### config.mk
export PLATFORM = ihp-sg13g2
export DESIGN_NAME = fetch_stage_flat
export DESIGN_NICKNAME = d
export VERILOG_FILES = /design/src/rtl/mips_pkg.sv /design/src/rtl/fetch_stage_if.sv /design/src/rtl/fetch_stage_if_id_reg.sv /design/src/rtl/fetch_stage.sv /design/src/flat_wrapper.sv
export SDC_FILE = /design/constraint.sdc
export NUM_CORES = 1
export LEC_CHECK = 0
export BUFFER_PORTS_ARGS = -buffer_cell sg13g2_buf_4
export CAP_MARGIN = 10
export CORE_UTILIZATION = 55
export CTS_CLUSTER_DIAMETER = 150
export CTS_CLUSTER_SIZE = 5
export DETAILED_ROUTE_END_ITERATION = 8
export PLACE_DENSITY = 0.79
export SLEW_MARGIN = 20
export SYNTH_ARGS = -nofsm -noshare
export SYNTH_HDL_FRONTEND = slang
export SYNTH_HIERARCHICAL = 1
export SYNTH_SLANG_ARGS = --single-unit
### constraint.sdc
create_clock -name clk -period 1.8 [get_ports clk]
set_input_delay 0.45 -clock clk [delete_from_list [all_inputs] [get_ports clk]]
set_output_delay 0.45 -clock clk [all_outputs]
set_load 0.005 [all_outputs]
### src/rtl/mips_pkg.sv
// mips_pkg: constants shared by the MIPS fetch stage and the downstream
// control unit. This covers the reset PC, the NOP word, the PC step, the
// opcode field position and the opcode encodings.
package mips_pkg;

   localparam logic [31:0] RESET_PC = 32'h0000_0000;
   localparam logic [31:0] NOP_WORD = 32'h0000_0000;  // sll $0,$0,0
   localparam logic [31:0] PC_STEP  = 32'd4;

   localparam int OP_MSB = 31;
   localparam int OP_LSB = 26;

   localparam logic [5:0] OP_RTYPE = 6'b000000;
   localparam logic [5:0] OP_J     = 6'b000010;
   localparam logic [5:0] OP_JAL   = 6'b000011;
   localparam logic [5:0] OP_BEQ   = 6'b000100;
   localparam logic [5:0] OP_BNE   = 6'b000101;
   localparam logic [5:0] OP_ADDI  = 6'b001000;
   localparam logic [5:0] OP_LW    = 6'b100011;
   localparam logic [5:0] OP_SW    = 6'b101011;

   // Extract the opcode field of an instruction word.
   function automatic logic [5:0] get_op(input logic [31:0] instr);
      return instr[OP_MSB:OP_LSB];
   endfunction

endpackage

### src/rtl/fetch_stage_if.sv
// fetch_stage_if: instruction-memory bus between the fetch stage and imem.
//   imem_addr  : byte address driven by the fetch stage (master)
//   imem_rdata : instruction word, combinational read of imem_addr (slave)
interface fetch_stage_if;

   logic [31:0] imem_addr;
   logic [31:0] imem_rdata;

   modport master (output imem_addr, input imem_rdata);
   modport slave  (input imem_addr, output imem_rdata);

endinterface

### src/rtl/fetch_stage_if_id_reg.sv
// if_id_reg: IF/ID pipeline register.
//   clk, rst       : clock, synchronous active-high reset
//   en_i           : load enable (low = stall/hold)
//   flush_i        : load NOP_WORD with valid cleared (wins over en_i)
//   instr_i        : fetched instruction word
//   pc_plus4_i     : PC + 4 of the fetched instruction
//   instr_o        : registered instruction word
//   pc_plus4_o     : registered PC + 4
//   valid_o        : set when the register holds a real fetched instruction
module if_id_reg
   import mips_pkg::*;
(
   input  logic        clk,
   input  logic        rst,
   input  logic        en_i,
   input  logic        flush_i,
   input  logic [31:0] instr_i,
   input  logic [31:0] pc_plus4_i,
   output logic [31:0] instr_o,
   output logic [31:0] pc_plus4_o,
   output logic        valid_o
);

   logic [31:0] instr_q;
   logic [31:0] pc_plus4_q;
   logic        valid_q;

   // IF/ID state: reset, then flush, then load, otherwise hold.
   always_ff @(posedge clk) begin
      if (rst) begin
         instr_q    <= NOP_WORD;
         pc_plus4_q <= 32'h0000_0000;
         valid_q    <= 1'b0;
      end else if (flush_i) begin
         instr_q    <= NOP_WORD;
         pc_plus4_q <= 32'h0000_0000;
         valid_q    <= 1'b0;
      end else if (en_i) begin
         instr_q    <= instr_i;
         pc_plus4_q <= pc_plus4_i;
         valid_q    <= 1'b1;
      end else begin
         instr_q    <= instr_q;
         pc_plus4_q <= pc_plus4_q;
         valid_q    <= valid_q;
      end
   end

   assign instr_o    = instr_q;
   assign pc_plus4_o = pc_plus4_q;
   assign valid_o    = valid_q;

endmodule

### src/rtl/fetch_stage.sv
// fetch_stage: MIPS instruction-fetch stage with the PC register, the next-PC
// mux and the IF/ID register.
//   clk, rst        : clock, synchronous active-high reset
//   stall_i         : hold PC, IF/ID and fetch counter
//   redirect_i      : taken branch/jump, overrides stall and flushes IF/ID
//   redirect_pc_i   : redirect target; the low two bits are dropped
//   imem            : instruction-memory bus (addr = pc_q, rdata same cycle)
//   id_instr_o      : IF/ID instruction
//   id_op_o         : opcode slice of id_instr_o, for the control unit
//   id_pc_plus4_o   : IF/ID PC + 4
//   id_valid_o      : IF/ID holds a real instruction
//   misalign_o      : sticky flag, a redirect target was not word aligned
//   fetch_count_o   : instructions latched into IF/ID (wraps at 2^32)
module fetch_stage
   import mips_pkg::*;
(
   input  logic                 clk,
   input  logic                 rst,
   input  logic                 stall_i,
   input  logic                 redirect_i,
   input  logic [31:0]          redirect_pc_i,
   fetch_stage_if.master        imem,
   output logic [31:0]          id_instr_o,
   output logic [5:0]           id_op_o,
   output logic [31:0]          id_pc_plus4_o,
   output logic                 id_valid_o,
   output logic                 misalign_o,
   output logic [31:0]          fetch_count_o
);

   logic [31:0] pc_q, pc_d;
   logic [31:0] count_q, count_d;
   logic        misalign_q, misalign_d;
   logic [31:0] pc_plus4_s;
   logic        load_s;

   assign pc_plus4_s = pc_q + PC_STEP;  // modulo 2^32
   assign load_s     = ~stall_i & ~redirect_i;

   // Next-state selection for PC, fetch counter and misalign flag.
   always_comb begin
      pc_d       = pc_q;
      count_d    = count_q;
      misalign_d = misalign_q;
      if (redirect_i) begin
         pc_d = {redirect_pc_i[31:2], 2'b00};
         if (redirect_pc_i[1:0] != 2'b00) begin
            misalign_d = 1'b1;
         end else begin
            misalign_d = misalign_q;
         end
      end else if (stall_i) begin
         pc_d    = pc_q;
         count_d = count_q;
      end else begin
         pc_d    = pc_plus4_s;
         count_d = count_q + 32'd1;
      end
   end

   // PC, counter and sticky misalign registers.
   always_ff @(posedge clk) begin
      if (rst) begin
         pc_q       <= RESET_PC;
         count_q    <= 32'h0000_0000;
         misalign_q <= 1'b0;
      end else begin
         pc_q       <= pc_d;
         count_q    <= count_d;
         misalign_q <= misalign_d;
      end
   end

   if_id_reg u_if_id (
      .clk        (clk),
      .rst        (rst),
      .en_i       (load_s),
      .flush_i    (redirect_i),
      .instr_i    (imem.imem_rdata),
      .pc_plus4_i (pc_plus4_s),
      .instr_o    (id_instr_o),
      .pc_plus4_o (id_pc_plus4_o),
      .valid_o    (id_valid_o)
   );

   assign imem.imem_addr = pc_q;
   assign id_op_o        = get_op(id_instr_o);
   assign misalign_o     = misalign_q;
   assign fetch_count_o  = count_q;

endmodule

### src/flat_wrapper.sv
// flat-port wrapper written by rule: the top's interface ports become plain ports
module fetch_stage_flat import mips_pkg::*;
  (clk, rst, stall_i, redirect_i, redirect_pc_i, id_instr_o, id_op_o, id_pc_plus4_o, id_valid_o, misalign_o, fetch_count_o, imem_imem_addr, imem_imem_rdata);
  fetch_stage_if imem_i ();
  input  logic clk;
  input  logic rst;
  input  logic stall_i;
  input  logic redirect_i;
  input  logic [31:0] redirect_pc_i;
  output logic [31:0] id_instr_o;
  output logic [5:0] id_op_o;
  output logic [31:0] id_pc_plus4_o;
  output logic id_valid_o;
  output logic misalign_o;
  output logic [31:0] fetch_count_o;
  output wire logic [$bits(imem_i.imem_addr)-1:0] imem_imem_addr;
  input wire logic [$bits(imem_i.imem_rdata)-1:0] imem_imem_rdata;
  assign imem_imem_addr = imem_i.imem_addr;
  assign imem_i.imem_rdata = imem_imem_rdata;
  fetch_stage u_core (.clk(clk), .rst(rst), .stall_i(stall_i), .redirect_i(redirect_i), .redirect_pc_i(redirect_pc_i), .imem(imem_i), .id_instr_o(id_instr_o), .id_op_o(id_op_o), .id_pc_plus4_o(id_pc_plus4_o), .id_valid_o(id_valid_o), .misalign_o(misalign_o), .fetch_count_o(fetch_count_o));
endmodule
==> impl_metrics.json, run 1 <==
{
  "status": "finished with violations",
  "violations": "fanout limit",
  "cts_tree": "built",
  "htree_levels": 5,
  "clk_path_buf_depth": 3,
  "vias": 6010,
  "drv_fanout": 1,
  "crit_family": "simple AND/OR/NAND/NOR gates",
  "gp_congestion": 0.5591,
  "critical_path.cell_chain": "and4_1, nand4_1, buf_2, buf_1, nor4_2, xnor2_1, a21oi_1",
  "hold-worst-slack_ns": 0.2421,
  "fin_nets": 1214,
  "grt_pass1_vias": 6495,
  "rsz0062_at_grt": "false",
  "synth_top_area_cell": "dfrbpq_1",
  "antenna_cells": 0,
  "die-area_mm2": 0.03569,
  "postCtsHoldBufs": 0,
  "slew_headroom_pct": 88.19,
  "crit_path_end_kind": "flip-flop",
  "portBuffers": 201,
  "antenna_found_initial": 0,
  "cp_max_fo": 8,
  "row_count": 40,
  "p_leak_uw": 0.4684,
  "power.density_mw_per_mm2": 451.9,
  "core_area_mm2": 0.02322,
  "start_kind": "flip-flop",
  "yosys_register_bits": 128,
  "die_w_um": 188.9,
  "grt_util_all_layers_pct": 10.49,
  "ant_nets": 0,
  "path_class": "flip-flop to flip-flop",
  "first_pass_iters": 4,
  "syn_avg_cell_area_um2": 17.21,
  "postCtsSetupRepairBufs": 0,
  "drive_above_1_share_pct": 28.41,
  "worstMarginPinSlew_ns": 0.2962,
  "wl_per_cell_um": 24.11,
  "synth_ff_type": "dfrbpq_1",
  "dieHeight_um": 188.9,
  "yosys-top-cells-area": "dfrbpq_1 48%, nand2_1 6.0%, a21oi_2 5.7%",
  "grt_overflow": 0,
  "drc_errors": 0,
  "synth_top_area_share_pct": 48.13,
  "drt-initial-drc-count": 362,
  "yosysUniqueCellTypes": 34,
  "hp-class": "primary input to flip-flop",
  "wl_mm": 27.58,
  "skew_ns": 0.01780,
  "grt_max_degree": 17,
  "ys.warnings.count": 5,
  "worst-path-buf-inv": 2,
  "slew_viol_final": 0,
  "setup_viol_count_final": 0,
  "worstPathArrival_ns": 1.81,
  "ir_drop_v": 0.01059,
  "finalHoldViolCount": 0,
  "max_stage_delay_ns": 0.27,
  "ys_top_cells_by_count": "128 x dfrbpq_1, 107 x nand2_1, 65 x nand2b_1",
  "io_pins": 204,
  "tns_ns": 0,
  "tap_cells": 0,
  "viasPerCell": 5.253,
  "cts-buffers-inserted": 49,
  "yosysSeqAreaShare_pct": 48.13,
  "clock_latency_ns": 0.37,
  "clkTransAtPathRegs_ns": 0.03,
  "cts_resized": 0,
  "drv_cap": 0,
  "grt_pass1_wl_mm": 43.10,
  "netlist_area_mm2": 0.01303,
  "max_freq_mhz": 634.7,
  "dp_hpwl_mm": 21.76,
  "period_share_pct": 87.53,
  "synth_most_common_cell": "dfrbpq_1",
  "initial_core_util_pct": 56.09,
  "cts.sinks": 128,
  "cp.required_ns": 2.04,
  "cts_root_buffer": "buf_8",
  "area_delta_synth_final_pct": 38.02,
  "cp_slowest_cell": "dfrbpq_1",
  "synth_cells": 757,
  "fin_crit_ns": 1.576
}
## path summary, 6_finish.rpt
| path | from | end | slack [ns] | cells past startpoint |
|---|---|---|---|---|
| setup / recovery | u_core/imem.imem_addr[11]$_SDFFE_PP0P_ | u_core/imem.imem_addr[23]$_SDFFE_PP0P_ | 0.22 | 7 |
| hold / removal | rst | u_core/fetch_count_o[30]$_SDFFE_PP0P_ | 0.24 | 2 |
| setup reg to reg | u_core/imem.imem_addr[11]$_SDFFE_PP0P_ | u_core/imem.imem_addr[23]$_SDFFE_PP0P_ | 0.22 | 7 |
| hold reg to reg | u_core/misalign_o$_SDFFE_PP0P_ | u_core/misalign_o$_SDFFE_PP0P_ | 0.29 | 2 |
## cell usage in the layout, fill, tap and decap left out, types with 10 or more instances in the layout
cell,instances
xnor2_1,45
buf_4,203
dfrbpq_1,128
o21ai_1,28
nand3_1,24
a21oi_1,50
buf_8,33
tiehi,128
buf_1,69
inv_1,13
nand2_1,107
xor2_1,33
a21oi_2,51
nor3_1,15
buf_16,16
nand2b_1,65
nand4_1,22
nor2_1,46
nor4_2,10
## sequential cells by signal, summed over array words and instances, names as in the netlist
signal                     count
u_core/fetch_count_o          32
u_core/u_if_id/valid_o         1
u_core/misalign_o              1
u_core/u_if_id/pc_plus4_o     32
u_core/u_if_id/instr_o        32
u_core/imem.imem_addr         30
## power breakdown
group          internal (µW)  switching [µW]  total [µW]
sequential              3940            58.6        4000
combinational            237             218         456
clock                   2630            1040        3670
## cell families (layout without fill, tap and decap cells)
logic type             after synthesis  count (layout)  synth area share, %
AND/OR/NAND/NOR                    336             336                23.62
AO/OA/AOI/OAI                      129             129                11.11
flip-flops                         128             128                48.13
buffers and inverters               82             340                8.134
XOR/XNOR                            78              78                8.691
other                                3             132               0.1671
multiplexers                         1               1               0.1393
## layer usage
layer | GRT usage (%) | up-vias | wire [µm]
Metal1 | - | 3265 | -
Metal2 | 24.97 | 2675 | 13970
Metal4 | 0 | 0 | 388
Metal5 | 0 | - | 0
Metal3 | 17.71 | 70 | 13220
## final cells by class
| cell class | count | area [µm²] |
|---|---|---|
| flip-flops and latches | 128 | 6271 |
| tie cells | 132 | 958.0 |
| inverters | 13 | 70.76 |
| repair buffers | 278 | 3502 |
| clock buffers | 49 | 1504 |
| multi-input cells | 544 | 5675 |
| fillers | 1007 | 5244 |
## metrics by stage
step	utilization, %	setup slack, ns	total power [µW]	area, µm²	instances
2_1_floorplan	-	0.2832	4276	13960	886
3_3_place_gp	70.95	0.2122	4469	16480	1095
3_5_place_dp	70.95	0.1331	4475	16480	1095
4_1_cts	77.42	0.2223	8156	17980	1144
5_1_grt	77.42	0.1011	8360	17980	1144
6_report	77.42	0.2244	8125	17980	1144
(Power assumes the default switching activity.)
==> run 2: changes to the inputs <==
--- a/config.mk
+++ b/config.mk
@@ -5,13 +5,15 @@
 export SDC_FILE = /design/constraint.sdc
 export NUM_CORES = 1
 export LEC_CHECK = 0
-export BUFFER_PORTS_ARGS = -buffer_cell sg13g2_buf_4
 export CAP_MARGIN = 10
-export CORE_UTILIZATION = 55
+export CELL_PAD_IN_SITES_DETAIL_PLACEMENT = 1
+export CELL_PAD_IN_SITES_GLOBAL_PLACEMENT = 1
+export CORE_UTILIZATION = 50
 export CTS_CLUSTER_DIAMETER = 150
-export CTS_CLUSTER_SIZE = 5
+export CTS_CLUSTER_SIZE = 7
 export DETAILED_ROUTE_END_ITERATION = 8
-export PLACE_DENSITY = 0.79
+export DONT_BUFFER_PORTS = 1
+export PLACE_DENSITY = 0.78
 export SLEW_MARGIN = 20
 export SYNTH_ARGS = -nofsm -noshare
 export SYNTH_HDL_FRONTEND = slang
==> run 2 against run 1 <==
Net effect: the run still ends with fanout limit unresolved; die area is 8.1% higher; maximum frequency is 2.7% lower; sequential power hardly changed; highest routed layer unchanged.
==> impl_metrics.json, run 2 (same netlist as run 1, synthesis figures left out) <==
{
  "clkTransAtPathRegs_ns": 0.02,
  "dieHeight_um": 196.4,
  "wl_mm": 29.42,
  "grt_overflow": 0,
  "row_count": 42,
  "viasPerCell": 5.869,
  "fin_crit_ns": 1.619,
  "cts_resized": 0,
  "reg2reg_slack_ns": 0.18,
  "max_freq_mhz": 617.5,
  "cp.required_ns": 2.04,
  "grt_pass1_vias": 6088,
  "finalHoldViolCount": 0,
  "tns_ns": 0,
  "grt_max_degree": 48,
  "tap_cells": 0,
  "die-area_mm2": 0.03858,
  "ir_drop_v": 0.008237,
  "die_w_um": 196.4,
  "cts.sinks": 128,
  "mostFrequentLayoutCells": "128 x dfrbpq_1, 128 x tiehi, 107 x nand2_1",
  "hp-class": "primary input to flip-flop",
  "clk_path_buf_depth": 3,
  "io_pins": 204,
  "ant_nets": 0,
  "period_share_pct": 89.96,
  "drv_fanout": 1,
  "dp_hpwl_mm": 23.11,
  "setup_viol_count_final": 0,
  "cts-buffers-inserted": 49,
  "grt_util_all_layers_pct": 10.25,
  "slew_viol_final": 0,
  "start_kind": "flip-flop",
  "violations": "fanout limit",
  "hold-worst-slack_ns": 0.1379,
  "cts_root_buffer": "buf_8",
  "htree_levels": 5,
  "drc_errors": 0,
  "n_fill_cell": 1666,
  "p_leak_uw": 0.6383,
  "postCtsSetupRepairBufs": 0,
  "antenna_cells": 0,
  "multi_input_area_mm2": 0.005675,
  "gp_congestion": 0.5618,
  "pre_cts_slack_ns": 0.2026,
  "instances_no_fill": 942,
  "skew_ns": 0.005268,
  "drv_cap": 0,
  "worstMarginPinSlew_ns": 0.3375,
  "rsz0062_at_grt": "false",
  "drive_above_1_share_pct": 13.06,
  "drt-initial-drc-count": 249,
  "cp_max_fo": 8,
  "area_delta_synth_final_pct": 15.85,
  "vias": 5529,
  "dp_cells": 893,
  "core_area_mm2": 0.02553,
  "worstPathArrival_ns": 1.86,
  "slew_headroom_pct": 86.54,
  "first_pass_iters": 4,
  "clock_latency_ns": 0.37,
  "initial_core_util_pct": 51.03,
  "worst_slack_ns": 0.1807,
  "antenna_found_initial": 0,
  "power.density_mw_per_mm2": 529.3,
  "fin_nets": 1012,
  "grt_pass1_wl_mm": 44.89,
  "cts_tree": "built",
  "register_area_mm2": 0.006271,
  "wl_per_cell_um": 31.23,
  "postLayoutCoreUtil_pct": 59.12,
  "path_class": "flip-flop to flip-flop",
  "postCtsHoldBufs": 0,
  "portBuffers": 0,
  "status": "finished with violations",
  "crit_path_end_kind": "flip-flop"
}
[run 2: cell types whose count changed in the layout (fill, tap and decap cells not counted), sizes merged]
cell / before / now
buf: 327 / 125
[run 2: cell type report]
| class | instances | area share [%] |
|---|---|---|
| inverter | 13 | 0.4689 |
| timing repair buffer | 76 | 4.063 |
| tie | 132 | 6.348 |
| sequential | 128 | 41.55 |
| multi-input combinational | 544 | 37.61 |
| clock buffer | 49 | 9.966 |
[run 2: power breakdown]
part / switching (µW) / internal, µW
clock: 1070 / 2630
combinational: 191 / 109
sequential: 52.5 / 3940
[run 2: path summary, 6_finish.rpt]
path | endpoint | depth (start not counted) | from
min | u_core/fetch_count_o[24]$_SDFFE_PP0P_ | 1 | rst
max | u_core/u_if_id/pc_plus4_o[22]$_SDFFE_PP0P_ | 8 | u_core/imem.imem_addr[17]$_SDFFE_PP0P_
max reg2reg | u_core/u_if_id/pc_plus4_o[22]$_SDFFE_PP0P_ | 8 | u_core/imem.imem_addr[17]$_SDFFE_PP0P_
min reg2reg | u_core/misalign_o$_SDFFE_PP0P_ | 2 | u_core/misalign_o$_SDFFE_PP0P_
[run 2: critical path: stages, from the launching register on]
cell and delay [ns]:
dfrbpq_1 0.18, and4_1 0.23, nand4_1 0.22, buf_1 0.20, buf_2 0.17, nor3_1 0.17, xor2_1 0.16, nand2_1 0.10
a21oi_2 0.07
[run 2: layer usage]
| layer | share of wire, % | GRT usage [%] | vias to the layer above | wire length, µm |
|---|---|---|---|---|
| Metal3 | 47 | 16.82 | 70 | 13770 |
| Metal5 | 0 | 0 | - | 0 |
| Metal1 | - | - | 2865 | - |
| Metal2 | 52 | 24.97 | 2594 | 15250 |
| Metal4 | 1.4 | 0.09217 | 0 | 402 |
[run 2: stage by stage]
step / power, µW / area (µm²)
after floorplan: 4276 / 13960
after detailed placement: 4314 / 13590
after CTS: 8022 / 15090
after global placement: 4299 / 13570
final: 7989 / 15090
after global routing: 8224 / 15090
==> run 3: changes to the inputs <==
--- a/config.mk
+++ b/config.mk
@@ -13,7 +13,7 @@
 export CTS_CLUSTER_SIZE = 7
 export DETAILED_ROUTE_END_ITERATION = 8
 export DONT_BUFFER_PORTS = 1
-export PLACE_DENSITY = 0.78
+export PLACE_DENSITY_LB_ADDON = 0.1
 export SLEW_MARGIN = 20
 export SYNTH_ARGS = -nofsm -noshare
 export SYNTH_HDL_FRONTEND = slang
==> run 3 against run 2 <==
Net effect: the flow still finishes with violations (fanout limit); critical endpoint is now u_core/imem.imem_addr[31]$_SDFFE_PP0P_; sequential cell count unchanged; non-clock buffer count fell by 2; clock skew barely moved; total power about the same; critical path type unchanged.
==> impl_metrics.json, run 3 (same netlist as run 1, synthesis figures left out) <==
{
  "status": "finished with violations",
  "violations": "fanout limit",
  "reg2reg_depth": 7,
  "grt_max_degree": 48,
  "setup_viol_count_final": 0,
  "wl_per_cell_um": 30.90,
  "r2r_end": "u_core/imem.imem_addr[31]$_SDFFE_PP0P_",
  "gp_congestion": 0.5557,
  "period_share_pct": 87.61,
  "cts_tree": "built",
  "io_pins": 204,
  "fin_nets": 1010,
  "rsz0062_at_grt": "false",
  "worstMarginPinSlew_ns": 0.3586,
  "grt_util_all_layers_pct": 9.998,
  "clock_latency_ns": 0.37,
  "grt_pass1_wl_mm": 43.86,
  "ir_drop_v": 0.005836,
  "vias": 5550,
  "slew_headroom_pct": 85.70,
  "max_freq_mhz": 634.1,
  "skew_ns": 0.005685,
  "slew_viol_final": 0,
  "start_kind": "flip-flop",
  "crit_path_end_kind": "flip-flop",
  "ant_nets": 0,
  "finalHoldViolCount": 0,
  "tap_cells": 0,
  "die-area_mm2": 0.03858,
  "first_pass_iters": 5,
  "drv_cap": 0,
  "die_w_um": 196.4,
  "hp-class": "primary input to flip-flop",
  "pwr-share-comb_pct": 3.7,
  "wl_mm": 29.04,
  "dp_hpwl_mm": 22.67,
  "grt_overflow": 0,
  "drive_above_1_share_pct": 13.40,
  "grt_pass1_vias": 5916,
  "core_area_mm2": 0.02553,
  "dr_wl_metal3_mm": 13.52,
  "postCtsSetupRepairBufs": 0,
  "initial_core_util_pct": 51.03,
  "antenna_cells": 0,
  "tns_ns": 0,
  "wl_metal2_mm": 15.08,
  "p_sw_uw": 1307,
  "drc_errors": 0,
  "r2r-start": "u_core/imem.imem_addr[10]$_SDFFE_PP0P_",
  "power.internal_uw": 6681,
  "cts-buffers-inserted": 49,
  "sequentialPowerShare_pct": 50.1,
  "reg2reg_slack_ns": 0.22,
  "mostFrequentLayoutCells": "128 x dfrbpq_1, 128 x tiehi, 107 x nand2_1",
  "p_clk_share_pct": 46.3,
  "cts.sinks": 128,
  "cts_resized": 0,
  "p_leak_uw": 0.6432,
  "portBuffers": 0,
  "fin_crit_ns": 1.577,
  "whs_path_depth": 1,
  "cts_root_buffer": "buf_8",
  "worstPathArrival_ns": 1.81,
  "drv_fanout": 1,
  "clkTransAtPathRegs_ns": 0.02,
  "power.density_mw_per_mm2": 528.1,
  "postCtsHoldBufs": 0,
  "top_layer": "Metal5",
  "area_delta_synth_final_pct": 16.11,
  "min_to": "u_core/fetch_count_o[24]$_SDFFE_PP0P_",
  "power_uw": 7989,
  "antenna_found_initial": 0,
  "viasPerCell": 5.904,
  "metal4_length_um": 440,
  "drt-initial-drc-count": 315,
  "htree_levels": 5,
  "path_class": "flip-flop to flip-flop",
  "row_count": 42,
  "swShare_pct": 16.36,
  "cp_max_fo": 8,
  "clk_path_buf_depth": 3,
  "cp.required_ns": 2.03,
  "dieHeight_um": 196.4,
  "hold_path_startpoint": "rst"
}
## run 3: power groups by stage
stage | Combinational, µW | Sequential, µW | Clock (µW)
6_report | 293 | 4000 | 3700
5_1_grt | 328 | 4010 | 3890
4_1_cts | 288 | 4000 | 3740
3_5_place_dp | 285 | 4030 | 0
3_3_place_gp | 276 | 4030 | 0
2_1_floorplan | 273 | 4000 | 0
## run 3: area by class of cell
| cell class | count | area (µm²) |
|---|---|---|
| Multi-Input combinational cell | 544 | 5675 |
| Tie cell | 132 | 958.0 |
| Timing Repair Buffer | 74 | 647.7 |
| Inverter | 13 | 70.76 |
| Clock buffer | 49 | 1504 |
| Fill cell | 1653 | 10400 |
| Sequential cell | 128 | 6271 |
## run 3: how the worst max path moves through the flow
stage,end,slack [ns],depth (start not counted),start
floorplan,u_core/fetch_count_o[24]$_SDFFE_PP0P_,0.28,9,stall_i
global placement,u_core/fetch_count_o[29]$_SDFFE_PP0P_,0.26,6,stall_i
detailed placement,u_core/u_if_id/instr_o[26]$_SDFFE_PP0P_,0.16,8,redirect_i
CTS,u_core/u_if_id/pc_plus4_o[16]$_SDFFE_PP0P_,0.21,9,u_core/imem.imem_addr[10]$_SDFFE_PP0P_
global route,u_core/imem.imem_addr[31]$_SDFFE_PP0P_,0.09,7,u_core/imem.imem_addr[10]$_SDFFE_PP0P_
finish,u_core/imem.imem_addr[31]$_SDFFE_PP0P_,0.22,7,u_core/imem.imem_addr[10]$_SDFFE_PP0P_
## run 3: layer usage
layer / GRT usage [%] / up-vias
Metal1: - / 2863
Metal2: 24.30 / 2606
Metal3: 16.44 / 79
Metal4: 0.09217 / 2
Metal5: 0 / -
## run 3: critical path, stage by stage, from the launching register on
cell      delay, ns
dfrbpq_1       0.28
and4_1         0.24
nand4_1        0.17
buf_1          0.18
buf_1          0.13
nor4_1         0.22
xnor2_1        0.12
o21ai_1        0.10
## run 3: metrics by stage
step                worst slack [ns]  instance area [µm²]  hold WS [ns]  std cells  util (%)
floorplan                     0.2832                13960        0.2776        886         -
global placement              0.2570                13620        0.2987        890     53.33
detailed placement            0.1581                13620        0.3149        891     53.36
CTS                           0.2095                15130        0.1324        940     59.25
global route                 0.08657                15130        0.1309        940     59.25
finish                        0.2230                15130        0.1365        940     59.25
